**src/rtl/restoring_divider_pl.sv**
```systemverilog
// restoring_divider_pl: radix-2 restoring divider, one quotient bit per clock, valid/ready on both sides.
// Optional DIV_SIGNED_EN macro selects two's-complement operands (truncating division); default is unsigned.
module restoring_divider_pl #(
   parameter int DIVIDEND_W = 16,
   parameter int DIVISOR_W  = 8
) (
   input  logic                  clk,
   input  logic                  rst_n,
   input  logic                  in_valid,
   output logic                  in_ready,
   input  logic [DIVIDEND_W-1:0] dividend,
   input  logic [DIVISOR_W-1:0]  divisor,
   output logic                  out_valid,
   input  logic                  out_ready,
   output logic [DIVIDEND_W-1:0] quotient,
   output logic [DIVISOR_W-1:0]  remainder,
   output logic                  div_by_zero
);
   localparam int CW = (DIVIDEND_W > 1) ? $clog2(DIVIDEND_W) : 1;
   localparam logic [CW-1:0] LAST_CNT = CW'(DIVIDEND_W - 1);

   typedef enum logic [1:0] {
      IDLE = 2'd0,
      RUN  = 2'd1,
      DONE = 2'd2
   } state_t;

   state_t                  state_r;
   logic [CW-1:0]           count_r;
   // Dividend bits shift out of the top while quotient bits shift in at the bottom.
   logic [DIVIDEND_W-1:0]   acc_r;
   logic [DIVISOR_W-1:0]    part_r;
   logic [DIVISOR_W-1:0]    dsr_r;
   logic                    in_ready_r;
   logic                    out_valid_r;
   logic [DIVIDEND_W-1:0]   quotient_r;
   logic [DIVISOR_W-1:0]    remainder_r;
   logic                    dbz_r;

   logic [DIVISOR_W:0]      trial_s;
   logic                    qbit_s;
   logic [DIVISOR_W-1:0]    part_next_s;
   logic [DIVIDEND_W-1:0]   acc_next_s;
   logic [DIVIDEND_W-1:0]   q_final_s;
   logic [DIVISOR_W-1:0]    r_final_s;
   logic [DIVIDEND_W-1:0]   dvd_mag_s;
   logic [DIVISOR_W-1:0]    dsr_mag_s;

`ifdef DIV_SIGNED_EN
   logic                    neg_q_r;
   logic                    neg_r_r;

   function automatic logic [DIVIDEND_W-1:0] abs_dvd(input logic [DIVIDEND_W-1:0] v);
      abs_dvd = v[DIVIDEND_W-1] ? (DIVIDEND_W'(0) - v) : v;
   endfunction

   function automatic logic [DIVISOR_W-1:0] abs_dsr(input logic [DIVISOR_W-1:0] v);
      abs_dsr = v[DIVISOR_W-1] ? (DIVISOR_W'(0) - v) : v;
   endfunction
`endif

   // Operand magnitudes captured at the accepting edge.
   always_comb begin
`ifdef DIV_SIGNED_EN
      dvd_mag_s = abs_dvd(dividend);
      dsr_mag_s = abs_dsr(divisor);
`else
      dvd_mag_s = dividend;
      dsr_mag_s = divisor;
`endif
   end

   // One restoring step plus the result fix-up used on the final RUN edge.
   always_comb begin
      trial_s = {part_r, acc_r[DIVIDEND_W-1]};
      if (trial_s >= {1'b0, dsr_r}) begin
         qbit_s      = 1'b1;
         part_next_s = DIVISOR_W'(trial_s - {1'b0, dsr_r});
      end else begin
         qbit_s      = 1'b0;
         part_next_s = trial_s[DIVISOR_W-1:0];
      end
      acc_next_s = {acc_r[DIVIDEND_W-2:0], qbit_s};
`ifdef DIV_SIGNED_EN
      // Negating the magnitude of most-negative / -1 wraps back to most-negative.
      if (neg_q_r) begin
         q_final_s = DIVIDEND_W'(0) - acc_next_s;
      end else begin
         q_final_s = acc_next_s;
      end
      if (neg_r_r) begin
         r_final_s = DIVISOR_W'(0) - part_next_s;
      end else begin
         r_final_s = part_next_s;
      end
`else
      q_final_s = acc_next_s;
      r_final_s = part_next_s;
`endif
   end

   // Control FSM: operand capture, iterative division, result handshake.
   always_ff @(posedge clk or negedge rst_n) begin
      if (!rst_n) begin
         state_r     <= IDLE;
         count_r     <= '0;
         acc_r       <= '0;
         part_r      <= '0;
         dsr_r       <= '0;
         in_ready_r  <= 1'b0;
         out_valid_r <= 1'b0;
         quotient_r  <= '0;
         remainder_r <= '0;
         dbz_r       <= 1'b0;
`ifdef DIV_SIGNED_EN
         neg_q_r     <= 1'b0;
         neg_r_r     <= 1'b0;
`endif
      end else begin
         case (state_r)
            IDLE: begin
               if (in_valid && in_ready_r) begin
                  in_ready_r <= 1'b0;
                  count_r    <= '0;
                  part_r     <= '0;
                  acc_r      <= dvd_mag_s;
                  dsr_r      <= dsr_mag_s;
`ifdef DIV_SIGNED_EN
                  neg_q_r    <= dividend[DIVIDEND_W-1] ^ divisor[DIVISOR_W-1];
                  neg_r_r    <= dividend[DIVIDEND_W-1];
`endif
                  if (divisor == '0) begin
                     quotient_r  <= '1;
                     remainder_r <= dividend[DIVISOR_W-1:0];
                     dbz_r       <= 1'b1;
                     out_valid_r <= 1'b1;
                     state_r     <= DONE;
                  end else begin
                     state_r <= RUN;
                  end
               end else begin
                  in_ready_r <= 1'b1;
               end
            end
            RUN: begin
               acc_r  <= acc_next_s;
               part_r <= part_next_s;
               if (count_r == LAST_CNT) begin
                  count_r     <= '0;
                  quotient_r  <= q_final_s;
                  remainder_r <= r_final_s;
                  dbz_r       <= 1'b0;
                  out_valid_r <= 1'b1;
                  state_r     <= DONE;
               end else begin
                  count_r <= count_r + CW'(1);
               end
            end
            DONE: begin
               if (out_ready) begin
                  out_valid_r <= 1'b0;
                  in_ready_r  <= 1'b1;
                  state_r     <= IDLE;
               end else begin
                  state_r <= DONE;
               end
            end
            default: begin
               state_r     <= IDLE;
               in_ready_r  <= 1'b0;
               out_valid_r <= 1'b0;
            end
         endcase
      end
   end

   assign in_ready    = in_ready_r;
   assign out_valid   = out_valid_r;
   assign quotient    = quotient_r;
   assign remainder   = remainder_r;
   assign div_by_zero = dbz_r;

endmodule

```
**config.mk**
```make
export PLATFORM = ihp-sg13g2
export DESIGN_NAME = restoring_divider_pl
export DESIGN_NICKNAME = d
export VERILOG_FILES = /design/src/rtl/restoring_divider_pl.sv
export SDC_FILE = /design/constraint.sdc
export NUM_CORES = 1
export LEC_CHECK = 0
export BUFFER_PORTS_ARGS = -buffer_cell sg13g2_buf_4
export CAP_MARGIN = 15
export CORE_ASPECT_RATIO = 0.5
export CORE_MARGIN = 25
export CORE_UTILIZATION = 58
export DETAILED_ROUTE_END_ITERATION = 12
export HOLD_SLACK_MARGIN = 0.06
export PLACE_DENSITY_LB_ADDON = 0.15
export REMOVE_ABC_BUFFERS = 1
export SLEW_MARGIN = 25
export SYNTH_ARGS = -nofsm -noshare
export SYNTH_HDL_FRONTEND = slang
export SYNTH_SLANG_ARGS = --single-unit
```
**constraint.sdc**
```tcl
create_clock -name clk -period 1.9 [get_ports clk]
set_clock_uncertainty 0.2 [all_clocks]
set_input_delay 0.475 -clock clk [delete_from_list [all_inputs] [get_ports clk]]
set_output_delay 0.475 -clock clk [all_outputs]
set_load 0.05 [all_outputs]
```
; Yosys cells after proc, flatten, opt, wreduce, memory -nomap -nowiden
; Cells that the tools add are included.
[op_classes]
addsub = 2
n_lt_le_gt_ge = 1
n_eq_ne = 7
mux = 32
n_bitwise = 1
n_reduce_logical = 10
[ops]
columns = cell, n
row1 = $mux W16, 4
row2 = $pmux W16 S2, 2
row3 = $mux W8, 5
row4 = $pmux W8 S2, 2
row5 = $ge A9 B8 Y1, 1
row6 = $logic_not A8 Y1, 1
row7 = $mux W1, 8
row8 = $mux W2, 4
row9 = $mux W4, 2
row10 = $ne A2 B2 Y1 const B, 4
row11 = $pmux W4 S2, 1
row12 = $reduce_and A2 Y1, 4
row13 = $reduce_and A4 Y1, 2
row14 = $sub A8 B8 Y8, 1
row15 = $pmux W1 S3, 2
row16 = $pmux W2 S3, 1
row17 = $add A4 B1 Y4 const B, 1
row18 = $eq A4 B4 Y1 const B, 1
row19 = $eq A2 B1 Y1 const B, 1
row20 = $eq A2 B2 Y1 const B, 1
row21 = $logic_not A2 Y1, 1
row22 = $pmux W1 S2, 1
row23 = $reduce_bool A2 Y1, 1
row24 = $logic_and A1 B1 Y1, 1
row25 = $not A1 Y1, 1
[totals]
register_bits = 65
input_bits = 28
wordCells = 63

; Depth between registers and ports, before layout
; Gate-level depths: netlist of the first run.
[depth]
depth_word = 4
ltp_mapped = 10
mapped_depth_nobuf = 7

; Least setup slack after synthesis of the first run
; Ideal clock, no wire load.
[synth_path]
path_type = input to register
from = input port divisor[2]
to = register remainder_r[0] (netlist: remainder[0])
arrival_ns = 1.446
required_time_ns = 1.568
path_slack_ns = 0.122
stages = 8
cell_sequence = nor4_1 nand2_1 a221oi_1 buf_8 and2_1 buf_4 and4_1 a221oi_1
[synth_between]
elab_chain_len = 3
[synth_rtl]
columns = item, line_no
row1 = start: declaration, 12  ; input logic [DIVISOR_W-1:0] divisor,
row2 = $logic_not A8 Y1, 132  ; if (divisor == '0) begin
row3 = $ne A2 B2 Y1 (no source line), n/a
row4 = $reduce_and A4 Y1 (no source line), n/a
row5 = end signal: assignment, 134  ; remainder_r <= dividend[DIVISOR_W-1:0];
row6 = end signal: assignment, 151  ; remainder_r <= r_final_s;
row7 = end: declaration, 37  ; logic [DIVISOR_W-1:0] remainder_r;
; No other way between the ends.
; A chain may end at the register's enable or synchronous reset.

; Worst setup path after layout of the first run
[layout_path]
from = register dsr_r[0]
to = register remainder_r[7] (netlist: remainder[7])
[layout_between]
elab_chain_len = 4
elab_cells_between_ends = 5
classes_between = 1 x add/sub / 1 x order compare / 3 x mux
[layout_rtl]
columns = item, line_no
row1 = start: declaration, 33  ; logic [DIVISOR_W-1:0] dsr_r;
row2 = start signal: assignment, 127  ; dsr_r <= dsr_mag_s;
row3 = $sub A8 B8 Y8 / $ge A9 B8 Y1 (equally long branches), "78, 76"
row4 = $mux W8 *, 76  ; if (trial_s >= {1'b0, dsr_r}) begin
row5 = $mux W8 *, 148  ; if (count_r == LAST_CNT) begin
row6 = $pmux W8 S2 *, 120  ; case (state_r)
; Every way passes the cells marked *; elsewhere a longest branch is shown, timed or not. The select of a mux whose other input is x is not followed.

==> run_results.csv, run 1 <==
group,metric,value,unit
setup_path,crit_required,1870,ps
timing,post-route-min-period,1750,ps
detailed_routing,routedWlPerCell,26.0,um
placement,gp_congestion,0.515,
global_routing,grt.total_usage,7.38,%
clocking,clockRootBuffer,"buf_8",
global_routing,grt_max_degree,17,
finish,diodes,0,
yosys,synth-simple-area-share,20.3,%
timing,tns,0,ps
global_routing,grt_remaining_overflow,0,
min_path,hp-class,"reg2reg",
placement,dp.cells,482,
finish,layout-drive-gt1-share,18.4,%
setup_path,critPathBufInv,0,
clocking,tritoncts,"built",
setup_path,cp_data_arrival_time,1720,ps
setup_path,slowest_delay,250,ps
setup_path,cp_top_family,"simple AND/OR/NAND/NOR gates",
yosys,synth_cells,401,
detailed_routing,ant_nets,0,
yosys,synth_comb_area_leader,"simple AND/OR/NAND/NOR gates",
setup_path,end_kind,"flip-flop",
pwr,peakVddDrop,0.0119,V
clocking,cts.repair.resized,0,
detailed_routing,drt_wl_total,13400,um
yosys,synth_xor_area_share,1.33,%
finish,area_growth,27.8,%
finish,final_cell_count_no_fill,516,
run_status,status,"complete, but fails checks",
yosys,synth_compound_area_share,16.0,%
timing,finalHoldViolCount,0,
timing,slew_headroom,87.2,%
global_routing,grt_pass1_wl,21300,um
floorplanning,core,0.0108,mm2
run_status,violations,"max-fanout violations",
yosys,ys_warn_count,1,
pwr,power,7.94,mW
timing,rsz0062_at_grt,"no",
timing,layout_setup_ws,150,ps
setup_path,criticalPathCategory,"reg2reg",
global_routing,grt_pass1_vias,3288,
placement,port-buffer-count,54,
clocking,numCtsBuffers,17,
pwr,total_leakage_power,223,nW
timing,slew_viol_final,0,
floorplanning,tap_cells,0,
yosys,ys_seq_area_share,48.6,%
yosys,avgSynthCellArea,16.3,um2
setup_path,startpoint_type,"flip-flop",
detailed_routing,num_vias,3288,
placement,place_ws,-74.4,ps
yosys,synth.distinct_cells,36,
yosys,synth-main-ff-cell,"dfrbpq_1",
yosys,synthesis.area,0.00655,mm2
finish,final_nets,531,
detailed_routing,avgViaCountPerCell,6.37,
timing,fmax,571,MHz
timing,drv_fanout,1,
floorplanning,initial_core_util,60.9,%
pwr,p_per_area,949,mW/mm2
yosys,synth-seq-cells,65,
setup_path,worstPathCellList,"nand2b_1 -> a221oi_1 -> or3_2 -> a21oi_1 -> nor4_2 -> mux2_1 -> a21o_1",
detailed_routing,drt_iter0_markers,239,
timing,tightestPinTransition,320,ps
global_routing,antenna_found_initial,0,
setup_path,crit_slowest_cell,"dfrbpq_1",
detailed_routing,drc,0,
placement,dp_hpwl,10500,um
clocking,cts_buffer_depth,2,
clocking,htreeDepth,4,
floorplanning,die_y,125,um
floorplanning,fp.dieW,200,um
yosys,yosys-mux-area-fraction,7.54,%
floorplanning,ios,55,
timing,setup_violations,0,
setup_path,crit_fanout,7,
clocking,clk_latency,290,ps
floorplanning,fp.dieArea,0.0251,mm2
job,drv_cap,0,
clocking,clk_pin_slew,30,ps
timing,post-route-period-util,92.1,%
finish,fin_util,77.8,%
detailed_routing,drt_first_pass_iters,4,
clocking,cts_sinks,65,
floorplanning,row_count,19,
[path summary, 6_finish.rpt]
check                      slack [ps]  depth (start not counted)                       end               startpoint
min reg2reg                        90                          2   div_by_zero$_DFFE_PN0P_  div_by_zero$_DFFE_PN0P_
min in group asynchronous         330                          2     acc_r[15]$_DFFE_PN0P_                    rst_n
max                               150                          7  remainder[7]$_DFFE_PN0P_     dsr_r[0]$_DFFE_PN0P_
max reg2reg                       150                          7  remainder[7]$_DFFE_PN0P_     dsr_r[0]$_DFFE_PN0P_
min                                90                          2   div_by_zero$_DFFE_PN0P_  div_by_zero$_DFFE_PN0P_
max in group asynchronous         860                          3  quotient[10]$_DFFE_PN0P_                    rst_n
[layer usage]
| layer | vias up | wire length, um | global-route usage [%] | share of wire, % |
|---|---|---|---|---|
| Metal3 | 114 | 5910 | 11.6 | 44 |
| Metal1 | 1673 | - | - | - |
| Metal5 | - | 0 | 0 | 0 |
| Metal4 | 0 | 515 | 0.0178 | 3.8 |
| Metal2 | 1501 | 6980 | 18.6 | 52 |
[registers in the layout, summed over array words and instances (netlist names)]
name and count:
div_by_zero 1, state_r 2, out_valid 1, in_ready 1, dsr_r 8, count_r 4, part_r 8, remainder 8
acc_r 16, quotient 16
[logic make-up (layout without fill, tap and decap cells)]
kind of cell	count (synthesis)	after routing
AND/OR/NAND/NOR	150	150
flip-flops	65	65
buffers and inverters	53	168
AO/OA/AOI/OAI	100	100
multiplexers	27	27
XOR/XNOR	6	6
[tightest hold or removal path, stage by stage (launching register included)]
cell and delay, ps:
dfrbpq_1 180, inv_1 30, a21oi_1 50
[cells in the final DEF (no fill, tap or decap), drive strengths merged, types with 2 or more instances in the layout]
| cell | count |
|---|---|
| nor3 | 4 |
| nor4 | 4 |
| inv | 45 |
| nand2b | 12 |
| xnor2 | 4 |
| dfrbpq | 65 |
| mux2 | 27 |
| a21o | 19 |
| nand4 | 19 |
| or2 | 4 |
| nand3 | 17 |
| nor2b | 9 |
| and3 | 3 |
| or3 | 2 |
| buf | 123 |
| nand2 | 48 |
| o21ai | 49 |
| xor2 | 2 |
| a221oi | 10 |
| a22oi | 4 |
| nor2 | 19 |
| and2 | 7 |
| a21oi | 18 |
[power by group]
part / total [mW] / switching [mW] / internal [mW]
clock: 1.79 / 0.506 / 1.28
sequential: 3.12 / 0.343 / 2.77
combinational: 3.04 / 1.80 / 1.24
total: 7.94 / 2.65 / 5.29
[cell type report]
type                    count  area (um2)
flip-flops and latches     65        3180
clock buffers              17         749
multi-input cells         283        2960
repair buffers            106        1230
inverters                  30         163
fillers                   425        2390
clock inverters            15        81.6
[synth_stat cells, types with 8 or more instances]
library cell	number	share of area, %
a21o_1	18	3.5
a21oi_1	17	2.4
a221oi_1	10	2.2
buf_1	15	1.7
dfrbpq_1	65	49
inv_1	30	2.5
mux2_1	25	6.9
nand2_1	48	5.3
nand2b_1	11	1.5
nand3_1	17	2.4
nand4_1	19	3.2
nor2_1	19	2.1
nor2b_1	8	1.1
o21ai_1	49	6.8
[through the flow]
stage                     area [um2]  hold slack [ps]
final                           8370             89.5
after global routing            8370              110
after CTS                       8350             93.9
after detailed placement        7520             85.8
after global placement          7520             79.6
after floorplan                 6310             73.7
[what timing repair did]
item / 4_1_cts / 5_1_grt
setup buffers: 0 / 2
setup endpoints to repair: 0 / 5
hold buffers: 0 / 0
Note: power is estimated with default switching activity, not from simulation.
==> run 2: changes to the inputs <==
PLACE_DENSITY = 0.82   (was default)
PLACE_DENSITY_LB_ADDON = default   (was 0.15)
==> run_results.csv, run 2 (synthesis gave the netlist of run 1 again) <==
group,metric,value,unit
run_status,status,"complete, but fails checks",
run_status,violations,"max-fanout violations",
setup_path,worstPathCellList,"inv_1 -> a221oi_1 -> buf_2 -> a21oi_2 -> and3_1 -> o21ai_1 -> buf_2 -> buf_1 -> nand4_1 -> nand4_1",
floorplanning,die_y,125,um
placement,gp_congestion,0.525,
detailed_routing,num_vias,3290,
clocking,cts_sinks,65,
clocking,clk_pin_slew,30,ps
floorplanning,row_count,19,
finish,diodes,0,
setup_path,cp_data_arrival_time,1780,ps
detailed_routing,drc,0,
clocking,tritoncts,"built",
timing,tns,0,ps
timing,drv_fanout,1,
finish,fin_util,78.2,%
finish,layout-drive-gt1-share,18.3,%
floorplanning,core,0.0108,mm2
detailed_routing,drt_first_pass_iters,4,
global_routing,use_metal4,0.320,%
floorplanning,fp.dieArea,0.0251,mm2
placement,place_ws,-67.5,ps
global_routing,grt_max_degree,17,
finish,layout_common_cells,"dfrbpq_1 (65), buf_4 (55), o21ai_1 (49), nand2_1 (48), inv_1 (45)",
clocking,cts_buffer_depth,2,
timing,finalHoldViolCount,0,
global_routing,use_metal3,11.6,%
detailed_routing,drt_wl_total,13700,um
clocking,htreeDepth,4,
detailed_routing,routedWlPerCell,26.4,um
global_routing,grt_pass1_wl,21900,um
global_routing,antenna_found_initial,0,
pwr,p_per_area,954,mW/mm2
setup_path,crit_fanout,8,
timing,slew_headroom,88.1,%
setup_path,slowest_delay,260,ps
setup_path,startpoint_type,"flip-flop",
detailed_routing,drt_iter0_markers,214,
floorplanning,initial_core_util,60.9,%
detailed_routing,avgViaCountPerCell,6.33,
min_path,hp-class,"reg2reg",
finish,n_fill_cell,419,
global_routing,top_usage_layer,"Metal2",
floorplanning,tap_cells,0,
timing,tightestPinTransition,298,ps
timing,setup_violations,0,
global_routing,grt_remaining_overflow,0,
placement,port-buffer-count,54,
pwr,power,8.02,mW
global_routing,grt_pass1_vias,3340,
setup_path,end_kind,"flip-flop",
floorplanning,fp.dieW,200,um
global_routing,grt.total_usage,7.66,%
clocking,clockRootBuffer,"buf_8",
setup_path,criticalPathCategory,"reg2reg",
floorplanning,ios,55,
global_routing,grt_util_metal2,19.6,%
timing,post-route-min-period,1820,ps
finish,final_nets,535,
setup_path,crit_required,1860,ps
timing,post-route-period-util,95.6,%
placement,dp_hpwl,10200,um
clocking,clk_latency,290,ps
job,drv_cap,0,
timing,slew_viol_final,0,
clocking,numCtsBuffers,17,
timing,layout_setup_ws,83.2,ps
pwr,total_leakage_power,222,nW
setup_path,crit_slowest_cell,"dfrbpq_1",
finish,area_growth,28.4,%
timing,fmax,550,MHz
pwr,peakVddDrop,0.0117,V
finish,mostFrequentLayoutCell,"dfrbpq_1",
finish,fin_area,0.00841,mm2
placement,placed_cell_area,0.00751,mm2
detailed_routing,ant_nets,0,
## run 2: cell count changes in the layout (fill, tap and decap cells not counted), sizes merged
cell  change
buf       +4
## run 2: worst max-delay path: cells and delay by family (launching register included)
kind	cells	cell delay, ps
compound gates	3	350
buf+inv	4	540
flops	1	260
simple gates	3	350
## run 2: report_power, final
group / switching [mW] / internal [mW]
Clock: 0.516 / 1.28
Combinational: 1.82 / 1.28
Sequential: 0.353 / 2.77
## run 2: final cells by class
type / instances / area [um2] / share of cell area, %
Sequential cell: 65 / 3180 / 37.9
Multi-Input combinational cell: 283 / 2960 / 35.3
Timing Repair Buffer: 110 / 1260 / 15.0
Clock buffer: 17 / 749 / 8.91
Inverter: 30 / 163 / 1.94
Clock inverter: 15 / 81.6 / 0.971
## run 2: layer usage
metal / vias to the layer above / routed length [um]
Metal4: 0 / 542
Metal1: 1685 / -
Metal3: 112 / 5830
Metal5: - / 0
Metal2: 1493 / 7370
## run 2: worst paths after layout
check	endpoint	depth (start not counted)	slack, ps	start
max	remainder[2]$_DFFE_PN0P_	10	80	part_r[0]$_DFFE_PN0P_
min	acc_r[7]$_DFFE_PN0P_	2	100	acc_r[7]$_DFFE_PN0P_
max reg2reg	remainder[2]$_DFFE_PN0P_	10	80	part_r[0]$_DFFE_PN0P_
min reg2reg	acc_r[7]$_DFFE_PN0P_	2	100	acc_r[7]$_DFFE_PN0P_
max in group asynchronous	state_r[1]$_DFFE_PN0P_	3	860	rst_n
min in group asynchronous	div_by_zero$_DFFE_PN0P_	1	200	rst_n
## run 2: what timing repair did
item,CTS,global route
setup endpoints to repair,0,16
hold buffers,0,0
gates resized for setup,0,1
setup buffers,0,8
## run 2: per-stage QoR
stage / hold WS [ps] / std cells
detailed placement: 92.7 / 480
global route: 116 / 520
CTS: 100 / 512
floorplan: 73.7 / 378
finish: 96.9 / 520
global placement: 79.0 / 480
==> run 3: changes to the inputs <==
CORE_UTILIZATION = 55   (was 58)
PLACE_DENSITY = 0.79   (was 0.82)
==> run_results.csv, run 3 (synthesis gave the netlist of run 1 again) <==
group,metric,value,unit
floorplanning,core,0.0116,mm2
timing,finalHoldViolCount,0,
setup_path,timing.rr.start,"dsr_r[0]$_DFFE_PN0P_",
min_path,hp-class,"reg2reg",
placement,dp_hpwl,10800,um
timing,tightestPinTransition,393,ps
min_path,holdPathEnd,"quotient[9]$_DFFE_PN0P_",
global_routing,grt_remaining_overflow,0,
detailed_routing,ant_nets,0,
global_routing,grt_max_degree,17,
floorplanning,fp.dieW,204,um
finish,area_growth,28.3,%
global_routing,grt.total_usage,7.38,%
setup_path,cp_data_arrival_time,1740,ps
detailed_routing,routedWlPerCell,27.1,um
global_routing,grt_pass1_vias,3300,
run_status,violations,"max-fanout violations",
placement,port-buffer-count,54,
pwr,total_leakage_power,270,nW
clocking,htreeDepth,4,
pwr,p_per_area,953,mW/mm2
timing,slew_viol_final,0,
detailed_routing,drt_iter0_markers,205,
finish,n_fill_cell,512,
setup_path,end_kind,"flip-flop",
finish,layout_common_cells,"dfrbpq_1 (65), buf_4 (54), o21ai_1 (49), nand2_1 (48)",
min_path,min_delay_path_depth,2,
timing,drv_fanout,1,
timing,post-route-period-util,93.6,%
min_path,hp-start,"quotient[9]$_DFFE_PN0P_",
clocking,tritoncts,"built",
finish,layout-drive-gt1-share,18.0,%
detailed_routing,drc,0,
floorplanning,row_count,20,
clocking,cts_sinks,65,
run_status,status,"complete, but fails checks",
detailed_routing,num_vias,3309,
setup_path,crit_required,1860,ps
setup_path,r2r-end,"part_r[1]$_DFFE_PN0P_",
floorplanning,die_y,127,um
finish,mostFrequentLayoutCell,"dfrbpq_1",
setup_path,crit_fanout,8,
placement,gp_congestion,0.504,
detailed_routing,drt_wl_total,14100,um
global_routing,antenna_found_initial,0,
global_routing,grt_pass1_wl,21900,um
clocking,cts_buffer_depth,2,
detailed_routing,avgViaCountPerCell,6.34,
timing,slew_headroom,84.3,%
clocking,numCtsBuffers,17,
floorplanning,ios,55,
pwr,peakVddDrop,0.0308,V
clocking,clk_latency,290,ps
job,drv_cap,0,
timing,fmax,562,MHz
clocking,clk_pin_slew,30,ps
timing,whs,102,ps
clocking,clockRootBuffer,"buf_8",
finish,diodes,0,
finish,final_nets,537,
floorplanning,initial_core_util,56.4,%
setup_path,criticalPathCategory,"reg2reg",
floorplanning,tap_cells,0,
setup_path,ff2ff_path_depth,9,
pwr,power,8.00,mW
detailed_routing,drt_first_pass_iters,4,
timing,post-route-min-period,1780,ps
floorplanning,fp.dieArea,0.0260,mm2
timing,setup_violations,0,
setup_path,r2r_slack,120,ps
setup_path,startpoint_type,"flip-flop",
==> run 3: cell types whose count changed in the layout (fill, tap and decap cells not counted), sizes merged <==
cell,delta
buf,+2
==> run 3: through the flow <==
stage / cells / utilization, % / setup TNS, ps / worst slack, ps / cell area (um2)
5_1_grt: 522 / 72.3 / -1.96 / -1.96 / 8400
3_3_place_gp: 488 / 65.0 / 0 / 42.5 / 7540
6_report: 522 / 72.3 / 0 / 121 / 8400
4_1_cts: 520 / 72.1 / 0 / 44.1 / 8380
2_1_floorplan: 378 / - / -25060 / -1230 / 6310
3_5_place_dp: 488 / 65.0 / -31.6 / -23.5 / 7540
==> run 3: critical path: stages (launching register included) <==
cell and delay [ps]:
dfrbpq_1 250, nand2b_1 110, a221oi_1 260, or3_2 210, and3_1 140, o21ai_1 60
buf_2 110, buf_1 140, nand4_1 80, nand3_1 90
==> run 3: worst max path at each step <==
stage,cells after the start,start,to
finish,9,dsr_r[0]$_DFFE_PN0P_,part_r[1]$_DFFE_PN0P_
global route,9,dsr_r[0]$_DFFE_PN0P_,remainder[4]$_DFFE_PN0P_
CTS,8,part_r[1]$_DFFE_PN0P_,part_r[1]$_DFFE_PN0P_
detailed placement,9,divisor[6],quotient[14]$_DFFE_PN0P_
global placement,9,divisor[6],quotient[15]$_DFFE_PN0P_
floorplan,6,divisor[2],remainder[0]$_DFFE_PN0P_
==> run 3: timing repair <==
action	4_1_cts	5_1_grt
hold buffers	0	0
endpoints found under the setup margin	0	15
setup buffers	0	2
hold endpoints to repair	0	0
gates resized for setup	0	1
==> run 3: metal layers <==
layer / vias up / wire length [um] / track usage, % / share of wire, %
Metal5: - / 0 / 0 / 0
Metal4: 0 / 471 / 0.210 / 3.3
Metal3: 106 / 5950 / 11.2 / 42
Metal2: 1514 / 7720 / 19.2 / 55
Metal1: 1689 / - / - / -
==> run 3: power by group <==
group	internal, mW	switching (mW)
Combinational	1.25	1.79
Sequential	2.77	0.371
Clock	1.28	0.538
Total	5.30	2.70
==> run 3: cell type report <==
cell class              count  area [um2]  share of cell area, %
flip-flops and latches     65        3180                   37.9
repair buffers            112        1260                   15.0
inverters                  30         163                   1.94
clock inverters            15        81.6                  0.972
clock buffers              17         749                   8.92
multi-input cells         283        2960                   35.3
